`config.mk`:
```
export PLATFORM = asap7
export DESIGN_NAME = mmu_arbiter
export DESIGN_NICKNAME = d
export VERILOG_FILES = /design/src/rtl/mmu_arbiter_pkg.sv /design/src/rtl/mmu_arb_pick.sv /design/src/rtl/mmu_arbiter.sv
export SDC_FILE = /design/constraint.sdc
export NUM_CORES = 1
export LEC_CHECK = 0
export ABC_AREA = 1
export BUFFER_PORTS_ARGS = -buffer_cell BUFx4_ASAP7_75t_R
export CAP_MARGIN = 20
export CORE_ASPECT_RATIO = 0.75
export CORE_UTILIZATION = 48
export CORNER = TC
export CTS_CLUSTER_DIAMETER = 8
export DETAILED_ROUTE_END_ITERATION = 12
export GPL_ROUTABILITY_DRIVEN = 0
export PLACE_DENSITY = 0.83
export SLEW_MARGIN = 20
export SYNTH_ARGS = -nofsm -noshare
export SYNTH_HDL_FRONTEND = slang
export SYNTH_SLANG_ARGS = --single-unit
```
`constraint.sdc`:
```
# times in ps, capacitances in fF
create_clock -name clk -period 315 [get_ports clk]
set_clock_uncertainty 5 [all_clocks]
set_input_delay 31.5 -clock clk [delete_from_list [all_inputs] [get_ports clk]]
set_output_delay 31.5 -clock clk [all_outputs]
set_load 0.5 [all_outputs]
```
`src/rtl/mmu_arbiter_pkg.sv`:
```
// Shared definitions for the MMU arbiter: FSM state encoding and parameter
// defaults used by mmu_arbiter and its priority picker.
package mmu_arbiter_pkg;

  localparam int unsigned DEF_ADDR_W     = 32;
  localparam int unsigned DEF_DATA_W     = 32;
  localparam int unsigned DEF_MAX_DM_RUN = 4;

  typedef enum logic [1:0] {
    ST_IDLE    = 2'd0,
    ST_BUSY_IF = 2'd1,
    ST_BUSY_DM = 2'd2
  } state_e;

endpackage

```
`src/rtl/mmu_arb_pick.sv`:
```
// Combinational grant selection between the fetch (if) and data (dm)
// requesters. Data wins a tie unless it has already taken MAX_DM_RUN grants
// in a row while a fetch was waiting, in which case the fetch goes first.
// Ports:
//   if_req_i, dm_req_i  pending requests
//   dm_run_cnt_i        consecutive dm grants taken while if_req was high
//   grant_if_o          fetch selected
//   grant_dm_o          data access selected
module mmu_arb_pick #(
  parameter int unsigned MAX_DM_RUN = 4,
  parameter int unsigned CNT_W      = 3
) (
  input  logic             if_req_i,
  input  logic             dm_req_i,
  input  logic [CNT_W-1:0] dm_run_cnt_i,
  output logic             grant_if_o,
  output logic             grant_dm_o
);

  logic dm_starving_if;

  assign dm_starving_if = (dm_run_cnt_i == CNT_W'(MAX_DM_RUN));

  always_comb begin
    grant_if_o = 1'b0;
    grant_dm_o = 1'b0;
    if (dm_req_i && !(if_req_i && dm_starving_if)) begin
      grant_dm_o = 1'b1;
    end else if (if_req_i) begin
      grant_if_o = 1'b1;
    end
  end

endmodule

```
`src/rtl/mmu_arbiter.sv`:
```
// Arbitrates instruction-fetch and data-memory requests onto a single MMU
// port. One access is in flight at a time; an IDLE cycle separates accesses.
// Ports:
//   clk, rst                    clock, synchronous active-high reset
//   if_req/if_addr              fetch request (word read)
//   if_ready/if_rdata/if_stall  fetch completion, data, pipeline hold
//   dm_req/dm_we/dm_byte/dm_addr/dm_wdata   data request and fields
//   dm_ready/dm_rdata/dm_stall  data completion, load data, pipeline hold
//   mmu_req/mmu_we/mmu_byte/mmu_addr/mmu_wdata  latched access to MMU
//   mmu_done/mmu_rdata          MMU completion pulse and read data
module mmu_arbiter
  import mmu_arbiter_pkg::*;
#(
  parameter int unsigned ADDR_W     = DEF_ADDR_W,
  parameter int unsigned DATA_W     = DEF_DATA_W,
  parameter int unsigned MAX_DM_RUN = DEF_MAX_DM_RUN
) (
  input  logic              clk,
  input  logic              rst,
  input  logic              if_req,
  input  logic [ADDR_W-1:0] if_addr,
  output logic              if_ready,
  output logic [DATA_W-1:0] if_rdata,
  input  logic              dm_req,
  input  logic              dm_we,
  input  logic              dm_byte,
  input  logic [ADDR_W-1:0] dm_addr,
  input  logic [DATA_W-1:0] dm_wdata,
  output logic              dm_ready,
  output logic [DATA_W-1:0] dm_rdata,
  output logic              if_stall,
  output logic              dm_stall,
  output logic              mmu_req,
  output logic              mmu_we,
  output logic              mmu_byte,
  output logic [ADDR_W-1:0] mmu_addr,
  output logic [DATA_W-1:0] mmu_wdata,
  input  logic              mmu_done,
  input  logic [DATA_W-1:0] mmu_rdata
);

  localparam int unsigned CNT_W = $clog2(MAX_DM_RUN + 1);

  state_e            state_q, state_d;
  logic [CNT_W-1:0]  dm_run_q, dm_run_d;
  logic              we_q, we_d;
  logic              byte_q, byte_d;
  logic [ADDR_W-1:0] addr_q, addr_d;
  logic [DATA_W-1:0] wdata_q, wdata_d;
  logic              grant_if, grant_dm;

  mmu_arb_pick #(
    .MAX_DM_RUN (MAX_DM_RUN),
    .CNT_W      (CNT_W)
  ) u_pick (
    .if_req_i     (if_req),
    .dm_req_i     (dm_req),
    .dm_run_cnt_i (dm_run_q),
    .grant_if_o   (grant_if),
    .grant_dm_o   (grant_dm)
  );

  always_ff @(posedge clk) begin
    if (rst) begin
      state_q  <= ST_IDLE;
      dm_run_q <= '0;
      we_q     <= 1'b0;
      byte_q   <= 1'b0;
      addr_q   <= '0;
      wdata_q  <= '0;
    end else begin
      state_q  <= state_d;
      dm_run_q <= dm_run_d;
      we_q     <= we_d;
      byte_q   <= byte_d;
      addr_q   <= addr_d;
      wdata_q  <= wdata_d;
    end
  end

  always_comb begin
    state_d  = state_q;
    dm_run_d = dm_run_q;
    we_d     = we_q;
    byte_d   = byte_q;
    addr_d   = addr_q;
    wdata_d  = wdata_q;
    if_ready = 1'b0;
    dm_ready = 1'b0;
    if_rdata = '0;
    dm_rdata = '0;
    unique case (state_q)
      ST_IDLE: begin
        if (grant_dm) begin
          state_d = ST_BUSY_DM;
          we_d    = dm_we;
          byte_d  = dm_byte;
          addr_d  = dm_addr;
          wdata_d = dm_wdata;
          // Run length only counts while a fetch is actually being held off.
          if (!if_req) begin
            dm_run_d = '0;
          end else if (dm_run_q != CNT_W'(MAX_DM_RUN)) begin
            dm_run_d = dm_run_q + CNT_W'(1);
          end
        end else if (grant_if) begin
          state_d  = ST_BUSY_IF;
          we_d     = 1'b0;
          byte_d   = 1'b0;
          addr_d   = if_addr;
          wdata_d  = '0;
          dm_run_d = '0;
        end
      end
      // Ready is suppressed while rst is high: the access is being abandoned.
      ST_BUSY_IF: begin
        if (mmu_done && !rst) begin
          if_ready = 1'b1;
          if_rdata = mmu_rdata;
          state_d  = ST_IDLE;
        end
      end
      ST_BUSY_DM: begin
        if (mmu_done && !rst) begin
          dm_ready = 1'b1;
          dm_rdata = mmu_rdata;
          state_d  = ST_IDLE;
        end
      end
      default: state_d = ST_IDLE;
    endcase
  end

  assign mmu_req   = (state_q != ST_IDLE);
  assign mmu_we    = we_q;
  assign mmu_byte  = byte_q;
  assign mmu_addr  = addr_q;
  assign mmu_wdata = wdata_q;
  assign if_stall  = if_req & ~if_ready;
  assign dm_stall  = dm_req & ~dm_ready;

endmodule

```
* Yosys cells after proc, flatten, opt, wreduce, memory -nomap -nowiden *
Cells that the tools add are included.

cells by class
  reductions and logical operators = 12
  $add $sub $neg = 1
  bitwise gates (word level) = 4
  equality and inequality tests = 7
  muxes and demuxes = 24

operator list
  operator             count
  $mux 32              7
  $mux 3               4
  $mux 1               9
  $mux 2               3
  $ne 3x3->1 const B   2
  $pmux 2 s2           1
  $reduce_and 2->1     2
  $reduce_bool 2->1    2
  $add 3x1->3 const B  1
  $eq 3x3->1 const B   1
  $logic_and 1x1->1    3
  $ne 3x2->1 const B   1
  $reduce_and 3->1     1
  $and 1x1->1          2
  $eq 2x1->1 const B   1
  $eq 2x2->1 const B   1
  $logic_not 1->1      2
  $logic_not 2->1      1
  $ne 2x1->1 const B   1
  $not 1->1            2
  $reduce_or 2->1      1

storage, ports and cells
  output and inout port bits = 135
  logic and storage cells = 54
  register bits = 71

* Longest topological paths before layout *
  depth in word-level cells = 8
  depth in mapped cells = 8

* Modules after synthesis *
From an unflattened synthesis, not the netlist that was laid out.

unflattened totals
  cell total of the unflattened synthesis = 477
  area, all modules = 57.329 µm²

modules (own cells, without submodules)
  module        instances  seq. area each (µm²)  cells an instance  area each (µm²)
  mmu_arbiter   1          20.704                471                56.585
  mmu_arb_pick  1          0.000                 6                  0.744

* Worst setup path after synthesis *
No wires, ideal clock.

  path type = register to register
  from = register state_q[0]
  to = register addr_q[29] (netlist: mmu_addr[29])
  data required time = 288.5 ps
  data arrival time = 219.0 ps
  setup time = 21.5 ps
  path buffers = 2
  cell stages (with the launch flop) = 9
  slack = 69.5 ps
  path through = DFFHQNx1 NAND2x2 NOR2x1 INVx2 BUFx6f BUFx4f AOI21x1 NAND2x1 AOI21x1

on the way
  word-level cells in the longest chain between the ends = 2

RTL lines
  item                               line               source
  start, declared                    mmu_arbiter.sv:44  state_e state_q, state_d;
  start signal, assigned             mmu_arbiter.sv:72  state_q <= state_d;
  $logic_not 2->1                    mmu_arbiter.sv:92  unique case (state_q)
  $reduce_and 2->1 (no source line)  --
  end signal, assigned               mmu_arbiter.sv:76  addr_q <= addr_d;
  end, declared                      mmu_arbiter.sv:48  logic [ADDR_W-1:0] addr_q, addr_d;

Every way passes these cells.
A chain may end at the register's enable or synchronous reset.

* Worst setup path after layout *
  from = register state_q[1]
  to = output port dm_stall

on the way
  word-level cells in the longest chain between the ends = 4

RTL lines
  item           line                source
  $eq 2x2->1     mmu_arbiter.sv:92
  $mux 1         mmu_arbiter.sv:92
  $not 1->1      mmu_arbiter.sv:140  assign dm_stall = dm_req & ~dm_ready;
  $and 1x1->1    mmu_arbiter.sv:140
  end, declared  mmu_arbiter.sv:32   output logic dm_stall,

Every way passes these cells.

==> results.sh <==
export IMPL_status="complete, no violations"
export IMPL_final_min_clock_period_ps=310
export IMPL_synth_xor_area_share_pct=0
export IMPL_cts_buffers=9
export IMPL_viasPerCell=5.72
export IMPL_p_leak_nw=99.0
export IMPL_final_core_util_pct=74.4
export IMPL_critPathKind="reg -> out"
export IMPL_max_slew_margin_pct=42.4
export IMPL_wl_um=1770
export IMPL_syn_area_um2=66.1
export IMPL_cts_clk_slew_worst_paths_ps=28
export IMPL_m3_length_um=828
export IMPL_synth_nets=775
export IMPL_grt_first_pass_wirelength_um=2770
export IMPL_cts_tree="done"
export IMPL_clock_latency_ps=65
export IMPL_yosysWarningCount=1
export IMPL_port_buffers=269
export IMPL_nNetsFinal=1071
export IMPL_min_period_over_period_pct=98.4
export IMPL_die_w_um=15.6
export IMPL_clock_path_buffers=2
export IMPL_syn_avg_cell_area_um2=0.103
export IMPL_worst_pin_slew_ps=184
export IMPL_wl_per_cell_um=1.74
export IMPL_drt_pass1_iterations=2
export IMPL_grt_ovfl_total=0
export IMPL_synth_fa_ha_area_share_pct=0
export IMPL_grt_setup_unrepaired="true"
export IMPL_synthDistinctLibCells=19
export IMPL_worst_setup_path_start_kind="register"
export IMPL_hold_path_class="in -> reg"
export IMPL_drive_gt1_share_pct=37.0
export IMPL_maxCapViolCount=0
export IMPL_max_freq_ghz=3.23
export IMPL_final_cell_mix="BUFx4 (278), INVx1 (173), NAND2x1 (171), AOI21x1 (104), DFFHQNx1 (71)"
export IMPL_syn_inst=640
export IMPL_hold_viol_final=0
export IMPL_tns_ps=0
export IMPL_grt_pass1_vias=5971
export IMPL_syn_to_final_growth_pct=51.6
export IMPL_fill_cells=691
export IMPL_core_um2=135
export IMPL_crit_arrival_ps=273
export IMPL_finalPower_uw=772
export IMPL_crit_fanout=9
export IMPL_grt_max_degree=71
export IMPL_critPathLaunch="state_q[1]"
export IMPL_worst_path_dominant_cell_family="buffers and inverters"
export IMPL_finalSetupViolations=0
export IMPL_cts_sinks=71
export IMPL_drt_antenna_violating_nets=0
export IMPL_ys_seq_area_share_pct=31.3
export IMPL_ys_ff_latch=71
export IMPL_clockRootBuffer="BUFx4"
export IMPL_io_pins=270
export IMPL_dr_total_vias=5809
export IMPL_slowest_stage="DFFHQNx1"
export IMPL_antenna_cells=0
export IMPL_crit_buf_inv=3
export IMPL_htreeDepth=3
export IMPL_cp_cell_sequence="BUFx3 -> OR3x2 -> BUFx10 -> AND2x2 -> BUFx4"
export IMPL_wl_m2_um=632
export IMPL_ir_worst_vdd_uv=2670
export IMPL_drc=0
export IMPL_dp_final_hpwl_um=1400
export IMPL_r2r_start="state_q[0]"
export IMPL_slew_viol_final=0
export IMPL_layout_commonest_cell="BUFx4"
export IMPL_p_per_area_mw_per_mm2=7700
export IMPL_cp_end_kind="primary output"
export IMPL_die_area_um2=189
export IMPL_min_from="if_addr[11]"
export IMPL_synth_compound_area_share_pct=18.8
export IMPL_synth_simple_area_share_pct=33.6
export IMPL_grt_usage_pct=11.4
export IMPL_start_util_pct=49.0
export IMPL_synth_comb_area_leader="simple AND/OR/NAND/NOR gates"
export IMPL_die_h_um=12.2
export IMPL_crit_required_ps=279
export IMPL_dr_wl_m4_um=201
export IMPL_rows=37
export IMPL_drt_iter0_drc=32
export IMPL_cp_slowest_stage_delay_ps=59
[metal layers]
metal,GRT usage [%],vias up,share of wire (%)
M6,0,0,0
M4,5.09,129,11
M5,4.43,0,5.9
M3,23.0,381,47
M1,-,2419,-
M7,0,-,0
M2,23.1,2880,36
[final cells by class]
class / count / area (µm²) / share of cell area (%)
timing repair buffer: 321 / 32.2 / 32.1
multi-input combinational: 358 / 34.8 / 34.7
sequential: 71 / 20.7 / 20.6
inverter: 175 / 7.71 / 7.69
clock inverter: 6 / 1.31 / 1.31
tap: 74 / 2.16 / 2.15
clock buffer: 10 / 1.36 / 1.35
[path summary, 6_finish.rpt]
check / to / slack, ps / cells after the start
max: dm_stall / 5 / 5
min: mmu_addr[11] / 5 / 5
max reg2reg: mmu_addr[8] / 22 / 8
min reg2reg: dm_run_q[2] / 63 / 3
[power by group]
part           switching, mW  internal [mW]  total (mW)
Combinational          0.132          0.126       0.258
Clock                  0.118         0.0969       0.214
Sequential           0.00588          0.294       0.300
Total                  0.255          0.517       0.772
[cell usage after synthesis]
master,number,area share (%)
AND3x1,3,0.40
BUFx4f,1,0.18
BUFx6f,4,0.88
OA21x2,1,0.15
DFFHQNx1,71,31
AO21x1,1,0.13
AND2x2,3,0.40
NOR3x1,2,0.48
INVx1,173,11
AOI21x1,104,18
OAI21x1,1,0.18
BUFx3,10,1.3
NAND2x1,171,23
NOR2x1,67,8.9
NOR2x2,1,0.22
NAND2x2,1,0.22
BUFx2,21,2.3
OR3x1,3,0.40
INVx2,2,0.18
[registers in the layout, indices dropped and copies added (netlist names)]
signal,count
mmu_addr,32
mmu_wdata,32
dm_run_q,3
state_q,2
mmu_byte,1
mmu_we,1
[metrics by stage]
| step | worst slack, ps | cell area, µm² | std cells | hold slack [ps] |
|---|---|---|---|---|
| detailed placement | 45.1 | 94.1 | 958 | 61.8 |
| global placement | 53.1 | 94.1 | 958 | 61.4 |
| finish | 5.10 | 100 | 1015 | 4.90 |
| global route | -5.53 | 100 | 1015 | 1.99 |
| CTS | 0.757 | 99.7 | 1013 | 3.02 |
| floorplan | 69.5 | 66.1 | 640 | 36.0 |
[repair_timing]
| action | 4_1_cts | 5_1_grt |
|---|---|---|
| resized for setup | 0 | 13 |
| gates cloned | 0 | 2 |
| setup buffers | 2 | 0 |
| setup endpoints to repair | 35 | 48 |
| endpoints found under the hold margin | 37 | 0 |
| hold buffers | 37 | 0 |
| pin swaps | 0 | 0 |
[worst register-to-register path, stage delays in order, from the launching register on]
cell,delay [ps]
DFFHQNx1,65
BUFx3,27
NAND2x2,10
NOR2x1,34
INVx4,19
BUFx10,39
AOI21x1,53
NAND2x1,13
AOI21x1,13
[cell families after synthesis]
kind of cell,count (synthesis)
AO/OA/AOI/OAI,107
buffers and inverters,211
flip-flops,71
AND/OR/NAND/NOR,251
No activity file was read; power rests on OpenSTA's default activity.
